File: config.mk
export PLATFORM = asap7
export DESIGN_NAME = mux_n_to_1_pipe_flat
export DESIGN_NICKNAME = d
export VERILOG_FILES = /design/src/rtl/mux_pkg.sv /design/src/rtl/mux_n_to_1_pipe_if.sv /design/src/rtl/rr_arbiter.sv /design/src/rtl/mux_n_to_1_pipe.sv /design/src/flat_wrapper.sv
export SDC_FILE = /design/constraint.sdc
export NUM_CORES = 1
export LEC_CHECK = 0
export BUFFER_PORTS_ARGS = -buffer_cell BUFx2_ASAP7_75t_R
export CAP_MARGIN = 40
export CORE_MARGIN = 1.5
export CORE_UTILIZATION = 40
export CORNER = WC
export DETAILED_ROUTE_END_ITERATION = 8
export PLACE_DENSITY = 0.73
export SLEW_MARGIN = 20
export SYNTH_ARGS = -nofsm -noshare
export SYNTH_HDL_FRONTEND = slang
export SYNTH_SLANG_ARGS = --single-unit
File: constraint.sdc
# times in ps, capacitances in fF
create_clock -name clk -period 1761 [get_ports clk]
set_clock_uncertainty 5 [all_clocks]
set_input_delay 440.25 -clock clk [delete_from_list [all_inputs] [get_ports clk]]
set_output_delay 440.25 -clock clk [all_outputs]
set_load 3 [all_outputs]
File: src/rtl/mux_pkg.sv
// Shared types and default sizing for the pipelined N-to-1 multiplexer.
package mux_pkg;

    typedef enum logic {
        MODE_SEL = 1'b0,
        MODE_RR  = 1'b1
    } mode_e;

    localparam int DEFAULT_WIDTH = 16;
    localparam int DEFAULT_N     = 4;

endpackage

File: src/rtl/mux_n_to_1_pipe_if.sv
// Channel-side and output-side signals of mux_n_to_1_pipe, bundled with master/slave views.
interface mux_n_to_1_pipe_if
    import mux_pkg::*;
#(
    parameter int WIDTH = DEFAULT_WIDTH,
    parameter int N     = DEFAULT_N,
    parameter int SELW  = $clog2(N)
) ();

    // Handshake: a word moves on a channel or on the output in any cycle where its
    // valid and ready are both high at the rising edge; ready never depends on a
    // future valid, and a producer holds valid/data until the transfer happens.
    mode_e                  mode;
    logic [SELW-1:0]        sel;
    logic [N*WIDTH-1:0]     in_data;
    logic [N-1:0]           in_valid;
    logic [N-1:0]           in_ready;
    logic [WIDTH-1:0]       out_data;
    logic [SELW-1:0]        out_sel;
    logic                   out_valid;
    logic                   out_ready;

    modport master (
        output mode, sel, in_data, in_valid, out_ready,
        input  in_ready, out_data, out_sel, out_valid
    );

    modport slave (
        input  mode, sel, in_data, in_valid, out_ready,
        output in_ready, out_data, out_sel, out_valid
    );

endinterface

File: src/rtl/rr_arbiter.sv
// Round-robin arbiter: picks the first requester at or above ptr, wrapping N-1 -> 0.
module rr_arbiter #(
    parameter int N    = 4,
    parameter int SELW = $clog2(N)
) (
    input  logic [N-1:0]    req,
    input  logic [SELW-1:0] ptr,
    output logic [N-1:0]    grant,
    output logic [SELW-1:0] grant_idx,
    output logic            any
);

    logic [SELW:0]   pos;
    logic [SELW-1:0] idx;

    // One extra bit on pos so ptr + i cannot overflow before the modulo-N fold.
    always_comb begin
        grant     = '0;
        grant_idx = '0;
        any       = 1'b0;
        pos       = '0;
        idx       = '0;
        for (int i = 0; i < N; i++) begin
            pos = {1'b0, ptr} + (SELW+1)'(i);
            if (pos >= (SELW+1)'(N)) begin
                pos = pos - (SELW+1)'(N);
            end
            idx = pos[SELW-1:0];
            if (!any && req[idx]) begin
                any        = 1'b1;
                grant[idx] = 1'b1;
                grant_idx  = idx;
            end
        end
    end

endmodule

File: src/rtl/mux_n_to_1_pipe.sv
// N-to-1 multiplexer with one registered output stage, explicit-select or round-robin grant.
module mux_n_to_1_pipe
    import mux_pkg::*;
#(
    parameter int WIDTH = DEFAULT_WIDTH,
    parameter int N     = DEFAULT_N,
    parameter int SELW  = $clog2(N)
) (
    input  logic            clk,
    input  logic            reset_n,
    mux_n_to_1_pipe_if.slave bus,
    output logic [SELW-1:0] rr_ptr
);

    logic [N-1:0]     rr_grant;
    logic [SELW-1:0]  rr_idx;
    logic             rr_any;

    logic             accept;
    logic             grant_any;
    logic [SELW-1:0]  grant_idx;
    logic [N-1:0]     grant_vec;
    logic [WIDTH-1:0] grant_data;
    logic [SELW-1:0]  ptr_next;

    logic [WIDTH-1:0] out_q;
    logic [SELW-1:0]  sel_q;
    logic             valid_q;
    logic [SELW-1:0]  ptr_q;

    rr_arbiter #(
        .N    (N),
        .SELW (SELW)
    ) u_rr (
        .req       (bus.in_valid),
        .ptr       (ptr_q),
        .grant     (rr_grant),
        .grant_idx (rr_idx),
        .any       (rr_any)
    );

    assign accept = !valid_q || bus.out_ready;

    // Explicit select compares against every legal index, so sel >= N simply never matches.
    always_comb begin
        grant_any  = 1'b0;
        grant_idx  = '0;
        grant_vec  = '0;
        grant_data = '0;
        if (bus.mode == MODE_RR) begin
            grant_any = rr_any;
            grant_idx = rr_idx;
            grant_vec = rr_grant;
        end else begin
            for (int i = 0; i < N; i++) begin
                if (bus.sel == SELW'(i) && bus.in_valid[i]) begin
                    grant_any    = 1'b1;
                    grant_idx    = SELW'(i);
                    grant_vec[i] = 1'b1;
                end
            end
        end
        for (int i = 0; i < N; i++) begin
            if (grant_idx == SELW'(i)) begin
                grant_data = bus.in_data[i*WIDTH +: WIDTH];
            end
        end
    end

    assign ptr_next = (grant_idx == SELW'(N-1)) ? '0 : grant_idx + 1'b1;

    // Reset gates ready directly: the empty stage would otherwise look ready during reset.
    assign bus.in_ready = (reset_n && accept && grant_any) ? grant_vec : '0;

    always_ff @(posedge clk or negedge reset_n) begin
        if (!reset_n) begin
            out_q   <= '0;
            sel_q   <= '0;
            valid_q <= 1'b0;
            ptr_q   <= '0;
        end else if (accept) begin
            valid_q <= grant_any;
            if (grant_any) begin
                out_q <= grant_data;
                sel_q <= grant_idx;
                if (bus.mode == MODE_RR) begin
                    ptr_q <= ptr_next;
                end
            end
        end
    end

    assign bus.out_data  = out_q;
    assign bus.out_sel   = sel_q;
    assign bus.out_valid = valid_q;
    assign rr_ptr        = ptr_q;

endmodule

File: src/flat_wrapper.sv
// flat-port wrapper written by rule: the top's interface ports become plain ports
module mux_n_to_1_pipe_flat import mux_pkg::*;
#(
    parameter int WIDTH = DEFAULT_WIDTH,
    parameter int N     = DEFAULT_N,
    parameter int SELW  = $clog2(N)
)
  (clk, reset_n, rr_ptr, bus_mode, bus_sel, bus_in_data, bus_in_valid, bus_out_ready, bus_in_ready, bus_out_data, bus_out_sel, bus_out_valid);
  mux_n_to_1_pipe_if #(.WIDTH(WIDTH), .N(N), .SELW(SELW)) bus_i ();
  input  logic clk;
  input  logic reset_n;
  output logic [SELW-1:0] rr_ptr;
  input wire logic [$bits(bus_i.mode)-1:0] bus_mode;
  input wire logic [$bits(bus_i.sel)-1:0] bus_sel;
  input wire logic [$bits(bus_i.in_data)-1:0] bus_in_data;
  input wire logic [$bits(bus_i.in_valid)-1:0] bus_in_valid;
  input wire logic [$bits(bus_i.out_ready)-1:0] bus_out_ready;
  output wire logic [$bits(bus_i.in_ready)-1:0] bus_in_ready;
  output wire logic [$bits(bus_i.out_data)-1:0] bus_out_data;
  output wire logic [$bits(bus_i.out_sel)-1:0] bus_out_sel;
  output wire logic [$bits(bus_i.out_valid)-1:0] bus_out_valid;
  assign bus_i.mode = bus_mode;
  assign bus_i.sel = bus_sel;
  assign bus_i.in_data = bus_in_data;
  assign bus_i.in_valid = bus_in_valid;
  assign bus_i.out_ready = bus_out_ready;
  assign bus_in_ready = bus_i.in_ready;
  assign bus_out_data = bus_i.out_data;
  assign bus_out_sel = bus_i.out_sel;
  assign bus_out_valid = bus_i.out_valid;
  mux_n_to_1_pipe #(.WIDTH(WIDTH), .N(N), .SELW(SELW)) u_core (.clk(clk), .reset_n(reset_n), .bus(bus_i), .rr_ptr(rr_ptr));
endmodule
==> impl_metrics.ini, run 1 <==
[run_status]
status = complete, no violations

[cts]
cts-root-buf = BUFx2
cts_buffers = 3
clock_latency_ps = 69
cts_setup_buffers = 0
cts_max_level = 1
cts_tree = done
cts.sinks = 21
path_clk_slew_ps = 54
cts_max_path_buffers = 2
cts_resized = 0
cts-hold-fix-buffers = 0

[timing]
maxSlewViolCount = 0
fin_crit_sh = 0.809
rsz0062_at_grt = false
tns_ps = 0
max_freq_mhz = 702
finalSetupViolations = 0
slew_headroom = 0.280
worstMarginPinSlew_ps = 230
hold_viol_final = 0
layout_min_cycle_time_ps = 1425
worst_slack_ps = 336

[yosys]
synth-seq-cells = 21
synth_fa_ha_area_frac = 0
synthCells = 241
synth_flop_cell = DFFASRHQNx1
synth.distinct_cells = 36
syn_area_um2 = 31.3
yosysWarnings = 1
async_flop_share = 1.00
synth_xor_area_frac = 0
synthSimpleGateAreaFrac = 0.335
yosysSeqAreaShare = 0.255
synth_compound_area_frac = 0.262
synth_comb_area_leader = simple AND/OR/NAND/NOR gates
synth.avg_cell_area_um2 = 0.130

[final_layout]
antenna_cells = 0
nets = 418
fill_cells = 439
synthToLayoutAreaGrowth_pct = 22.5
drive_gt1_frac = 0.528
fin_cells = 407

[detailed_routing]
drt-initial-drc-count = 97
firstDrtPassIters = 3
drt.antenna.violating_nets = 0
routed_wl_um = 858
wl_per_cell_um = 2.11
drc = 0
routed_via_density = 6.99
vias = 2845

[setup_path]
cp.arrival_ps = 980
crit_fanout = 40
worst_ep_required_time_ps = 1316
cp-start-kind = input pin
critical_path_class = in2out
end_kind = output port

[power_and_ir_drop]
p_leak_nw = 385
powerDensity_nw_per_um2 = 1250
peakVddDrop_mv = 0.328

[placed_design]
pre_cts_slack_ps = 337
dp_cells = 403
dp_hpwl_um = 683
portBuffers = 98
place_congestion = 0.525

[die]
chipWidth_um = 11.8
die_h_um = 11.8
coreArea_um2 = 76.0
rows = 32
die_area_um2 = 140
start_util = 0.411
num_io_pins = 99

[global_route]
track_usage = 0.0726
first_global_vias = 2628
grt_max_degree = 41
grt_first_pass_wirelength_um = 1310
grt.overflow.total = 0

[flow_run]
maxCapViolations = 0

[hold_path]
hold_class = reg2reg
worst max-delay path: stages:
cell	delay (ps)
BUFx2	108
OA31x2	95
AO21x1	109
INVx3	87
OA211x2	88
BUFx2	39
final timing paths:
kind	from	cells after the start	endpoint	slack [ps]
worst min register to register	u_core.bus.out_sel[1]$_DFFE_PN0P_	2	u_core.bus.out_sel[1]$_DFFE_PN0P_	99
max in group asynchronous	reset_n	1	u_core.rr_ptr[0]$_DFFE_PN0P_	1327
worst max register to register	u_core.rr_ptr[1]$_DFFE_PN0P_	6	u_core.bus.out_data[5]$_DFFE_PN0P_	1201
min in group asynchronous	reset_n	1	u_core.bus.out_data[15]$_DFFE_PN0P_	380
worst max-delay path	bus_mode	6	bus_in_ready[2]	336
worst min-delay path	u_core.bus.out_sel[1]$_DFFE_PN0P_	2	u_core.bus.out_sel[1]$_DFFE_PN0P_	99
final cells by class:
class,count,area (um^2),share of cell area
Inverter,30,1.40,0.0365
Tie cell,21,0.919,0.0240
Multi-Input combinational cell,168,18.7,0.487
Tap cell,64,1.87,0.0487
Timing Repair Buffer,99,7.22,0.188
Sequential cell,21,7.96,0.208
Clock buffer,4,0.292,0.00761
registers in the layout, indices dropped and copies added, names as in the netlist:
signal / count
u_core.bus.out_data: 16
u_core.bus.out_sel: 2
u_core.bus.out_valid: 1
u_core.rr_ptr: 2
metrics by stage:
step	cell area, um^2	util	total power, W	hold WS (ps)
global route	38.3	0.504	0.0000502	102
CTS	38.3	0.504	0.0000483	99.5
global placement	38.0	0.500	0.0000431	100
detailed placement	38.0	0.500	0.0000433	101
floorplan	32.1	-	0.0000387	102
finish	38.3	0.504	0.0000480	98.8
synthesized netlist by cell type (3+ instances only):
| cell | instances | area, um^2 |
|---|---|---|
| AND2x2 | 36 | 3.15 |
| INVx1 | 27 | 1.18 |
| AND4x1 | 23 | 2.35 |
| DFFASRHQNx1 | 21 | 7.96 |
| OA22x2 | 17 | 2.48 |
| AO22x1 | 16 | 2.10 |
| OR5x1 | 16 | 1.87 |
| AO21x1 | 11 | 0.962 |
| AND3x1 | 9 | 0.787 |
| AND4x2 | 8 | 0.933 |
| BUFx6f | 7 | 1.02 |
| NAND2x1 | 7 | 0.612 |
| OA21x2 | 5 | 0.510 |
| BUFx12f | 4 | 1.05 |
| OA211x2 | 4 | 0.467 |
| BUFx2 | 3 | 0.219 |
| BUFx8 | 3 | 0.525 |
where the power goes:
group | internal [W] | leakage (nW) | total (W) | switching (W)
Sequential | 0.0000142 | 54.7 | 0.0000156 | 0.00000139
Clock | 0.00000180 | 3.77 | 0.00000514 | 0.00000334
Combinational | 0.0000125 | 327 | 0.0000272 | 0.0000144
Total | 0.0000285 | 385 | 0.0000480 | 0.0000191
layout by cell type (no fill, tap or decap):
cell type,n
AO22x1,16
AO21x1,11
AND4x2,8
INVx3,1
OR4x1,2
TIEHIx1,21
AND2x4,1
AND3x1,9
OA31x2,1
NAND3x1,1
OR3x1,2
OR5x1,16
DFFASRHQNx1,21
AOI221x1,2
AO221x1,1
AO31x2,2
AOI211x1,1
AND2x2,36
OAI22x1,1
OA22x2,17
INVx4,1
INVx1,27
OR2x2,1
NAND2x1,7
OAI21x1,1
AND4x1,23
INVx2,1
BUFx2,103
OA211x2,4
OA21x2,5
cells by family after synthesis:
group / Yosys count
buf+inv: 51
flops: 21
other cells: 1
compound gates: 62
simple gates: 106
per-layer routing:
| layer | wire length (um) | track usage |
|---|---|---|
| M7 | 0 | 0 |
| M6 | 0 | 0 |
| M5 | 78 | 0.0361 |
| M4 | 114 | 0.0208 |
| M3 | 359 | 0.130 |
| M2 | 305 | 0.170 |
Note: power is estimated with default switching activity, not from simulation.
==> run 2: changes to the inputs <==
clock period = 1420 ps   (was 1761 ps; I/O delays follow)
==> run 2 against run 1 <==
Compared with the run above:
- setup slack got worse by 170 ps
- power increased by 24%
- global-route usage increased by 0.065 points
- non-clock buffer count unchanged
- worst hold slack improved by 0.16 ps
- clock power increased by 26%
- first-iteration DRC count increased by 24%
- via count about the same
- largest power group unchanged
- highest routed layer unchanged
==> impl_metrics.ini, run 2 (synthesis results as in run 1) <==
[run_status]
status = complete, no violations

[cts]
cts_max_level = 1
cts.sinks = 21
cts_resized = 0
cts-hold-fix-buffers = 0
clock_latency_ps = 70
cts-root-buf = BUFx2
cts_max_path_buffers = 2
cts_tree = done
cts_setup_buffers = 0
cts_buffers = 3
path_clk_slew_ps = 58

[hold_path]
hold_class = reg2reg

[detailed_routing]
routed_via_density = 6.99
routed_wl_um = 871
vias = 2844
firstDrtPassIters = 4
drc = 0
drt.antenna.violating_nets = 0
wl_per_cell_um = 2.14
drt-initial-drc-count = 120

[timing]
slew_headroom = 0.271
hold_slack_ps = 99.0
layout_min_cycle_time_ps = 1253
finalSetupViolations = 0
tns_ps = 0
max_freq_mhz = 798
maxSlewViolCount = 0
rsz0062_at_grt = false
hold_viol_final = 0
fin_crit_sh = 0.882
worstMarginPinSlew_ps = 233

[final_layout]
largest_register_ffs = 16
drive_gt1_frac = 0.528
final_area_um2 = 38.3
nets = 418
final_common_cell = BUFx2
antenna_cells = 0
synthToLayoutAreaGrowth_pct = 22.5
layout_common_cells = 103 x BUFx2, 36 x AND2x2, 27 x INVx1, 23 x AND4x1

[setup_path]
crit_fanout = 40
critical_path_class = in2out
cp-start-kind = input pin
cp.arrival_ps = 893
end_kind = output port
worst_ep_required_time_ps = 1060

[placed_design]
portBuffers = 98
place_congestion = 0.507
dpl_cell_area_um2 = 38.0
dp_hpwl_um = 689

[flow_run]
maxCapViolations = 0

[power_and_ir_drop]
powerDensity_nw_per_um2 = 1560
p_leak_nw = 385
peakVddDrop_mv = 0.413

[global_route]
grt_max_degree = 41
track_usage = 0.0732
grt.overflow.total = 0
grt_first_pass_wirelength_um = 1320
first_global_vias = 2613

[die]
rows = 32
die_area_um2 = 140
chipWidth_um = 11.8
num_io_pins = 99
coreArea_um2 = 76.0
die_h_um = 11.8
start_util = 0.411
## run 2: metal layers
layer / track usage / routed length [um]
M2: 0.173 / 323
M3: 0.132 / 363
M4: 0.0223 / 112
M5: 0.0322 / 72
M6: 0 / 0
M7: 0 / 0
## run 2: worst paths after layout
kind / from / end / cells after the start / slack [ps]
min: u_core.bus.out_sel[1]$_DFFE_PN0P_ / u_core.bus.out_sel[1]$_DFFE_PN0P_ / 2 / 99
max in group asynchronous: reset_n / u_core.rr_ptr[1]$_DFFE_PN0P_ / 1 / 1074
min in group asynchronous: reset_n / u_core.bus.out_data[15]$_DFFE_PN0P_ / 1 / 295
max: bus_mode / bus_in_ready[2] / 6 / 167
min reg2reg: u_core.bus.out_sel[1]$_DFFE_PN0P_ / u_core.bus.out_sel[1]$_DFFE_PN0P_ / 2 / 99
max reg2reg: u_core.rr_ptr[1]$_DFFE_PN0P_ / u_core.bus.out_data[9]$_DFFE_PN0P_ / 6 / 860
## run 2: critical path, stage by stage
cell and delay (ps):
BUFx2 110, OA31x2 97, AO21x1 108, INVx3 85, OA211x2 88, BUFx2 39
## run 2: power by group
group           total [W]  switching [W]  internal [W]
clock          0.00000646     0.00000422    0.00000224
sequential      0.0000194     0.00000173     0.0000176
combinational   0.0000338      0.0000180     0.0000155
total           0.0000596      0.0000239     0.0000354
## run 2: cell type report
type | count | area [um^2]
Tap cell | 64 | 1.87
Multi-Input combinational cell | 168 | 18.7
Sequential cell | 21 | 7.96
Inverter | 30 | 1.40
Clock buffer | 4 | 0.292
Fill cell | 418 | 37.7
Timing Repair Buffer | 99 | 7.22
Tie cell | 21 | 0.919
## run 2: through the flow
| stage | setup WS [ps] | power, W | cells | utilization |
|---|---|---|---|---|
| final | 167 | 0.0000596 | 407 | 0.504 |
| after global routing | 142 | 0.0000621 | 407 | 0.504 |
| after CTS | 169 | 0.0000599 | 407 | 0.504 |
| after detailed placement | 168 | 0.0000537 | 403 | 0.500 |
| after global placement | 176 | 0.0000533 | 403 | 0.500 |
| after floorplan | 374 | 0.0000480 | 261 | - |
==> run 3: changes to the inputs <==
CORE_MARGIN = 0.75   (was 1.5)
SETUP_SLACK_MARGIN = 20.0   (was unset)
==> run 3 against run 2 <==
Compared with the run above:
- combinational power about the same
- power decreased by 0.25%
- die area decreased by 24%
- via count decreased by 0.18%
- maximum frequency increased by 0.16%
- register-to-register slack got worse by 9 ps
- routed wire length decreased by 8.5%
- non-clock buffer count unchanged
- worst hold slack got worse by 0.19 ps
- critical endpoint unchanged
- largest cell class unchanged
==> impl_metrics.ini, run 3 (synthesis results as in run 1) <==
[die]
rows = 32
start_util = 0.411
chipWidth_um = 10.3
die_area_um2 = 107
coreArea_um2 = 76.0
num_io_pins = 99
die_h_um = 10.3

[setup_path]
timing.rr.end = u_core.bus.out_data[4]$_DFFE_PN0P_
cp-start-kind = input pin
r2r_slack_ps = 851
cp.arrival_ps = 891
worst_ep_required_time_ps = 1060
end_kind = output port
critical_path_class = in2out
r2r_start = u_core.rr_ptr[1]$_DFFE_PN0P_
reg2regPathDepth = 6
crit_fanout = 40

[hold_path]
hold_class = reg2reg
hold_path_depth = 2
hold_start = u_core.bus.out_sel[1]$_DFFE_PN0P_
min_to = u_core.bus.out_sel[1]$_DFFE_PN0P_

[power_and_ir_drop]
p_leak_nw = 385
finalPower_w = 0.0000595
powerDensity_nw_per_um2 = 1550
peakVddDrop_mv = 0.398

[cts]
path_clk_slew_ps = 55
cts_buffers = 3
cts-hold-fix-buffers = 0
cts_resized = 0
clock_latency_ps = 70
cts.sinks = 21
cts-root-buf = BUFx2
cts_setup_buffers = 0
cts_tree = done
cts_max_path_buffers = 2
cts_max_level = 1

[detailed_routing]
wl_per_cell_um = 1.96
firstDrtPassIters = 2
drt-initial-drc-count = 75
routed_wl_um = 797
drt.antenna.violating_nets = 0
routed_via_density = 6.98
vias = 2839
drc = 0

[final_layout]
drive_gt1_frac = 0.528
layout_common_cells = 103 x BUFx2, 36 x AND2x2, 27 x INVx1, 23 x AND4x1
final_common_cell = BUFx2
synthToLayoutAreaGrowth_pct = 22.5
fin_cells = 407
final_area_um2 = 38.3
nets = 418
antenna_cells = 0
fill_cells = 453
largest_register_ffs = 16

[placed_design]
dp_cells = 403
dpl_cell_area_um2 = 38.0
portBuffers = 98
dp_hpwl_um = 611
place_congestion = 0.549

[global_route]
track_usage = 0.0879
first_global_vias = 2712
grt_max_degree = 41
grt_first_pass_wirelength_um = 1250
grt.overflow.total = 0

[timing]
worstMarginPinSlew_ps = 227
hold_viol_final = 0
finalSetupViolations = 0
fin_crit_sh = 0.881
max_freq_mhz = 799
slew_headroom = 0.290
layout_min_cycle_time_ps = 1251
maxSlewViolCount = 0
hold_slack_ps = 98.8
tns_ps = 0
rsz0062_at_grt = false

[flow_run]
maxCapViolations = 0

[run_status]
status = complete, no violations
[run 3: cell counts in the layout (fill, tap and decap cells not counted)]
Identical to the previous run, type by type.
[run 3: metrics by stage]
| step | setup WS [ps] | util |
|---|---|---|
| CTS | 172 | 0.504 |
| global placement | 177 | 0.500 |
| finish | 169 | 0.504 |
| global route | 148 | 0.504 |
| floorplan | 374 | - |
| detailed placement | 174 | 0.500 |
[run 3: final cells by class]
cell class | instances | area, um^2 | area share
Clock buffer | 4 | 0.292 | 0.00761
Inverter | 30 | 1.40 | 0.0365
Multi-Input combinational cell | 168 | 18.7 | 0.487
Sequential cell | 21 | 7.96 | 0.208
Tap cell | 64 | 1.87 | 0.0487
Tie cell | 21 | 0.919 | 0.0240
Timing Repair Buffer | 99 | 7.22 | 0.188
[run 3: where the power goes]
part | leakage, nW | switching, W | internal, W
registers | 54.7 | 0.00000176 | 0.0000176
logic | 327 | 0.0000179 | 0.0000155
clock network | 3.77 | 0.00000405 | 0.00000224
total | 385 | 0.0000237 | 0.0000354
[run 3: critical path: stages]
cell and delay [ps]:
BUFx2 109, OA31x2 95, AO21x1 111, INVx3 85, OA211x2 88, BUFx2 39
[run 3: how the worst max path moves through the flow]
stage / start / end / slack, ps / cells past startpoint
floorplan: bus_in_valid[3] / bus_in_ready[2] / 374 / 9
finish: bus_mode / bus_in_ready[2] / 169 / 6
detailed placement: bus_mode / bus_in_ready[2] / 174 / 6
global placement: bus_mode / bus_in_ready[2] / 177 / 6
CTS: bus_mode / bus_in_ready[2] / 172 / 6
global route: bus_mode / bus_in_ready[2] / 148 / 6
[run 3: layer usage]
layer | track usage | wire (um) | vias to the layer above
M4 | 0.0195 | 76 | 57
M1 | - | - | 1089
M7 | 0 | 0 | -
M6 | 0 | 0 | 0
M2 | 0.211 | 316 | 1482
M3 | 0.167 | 360 | 211
M5 | 0.0309 | 44 | 0
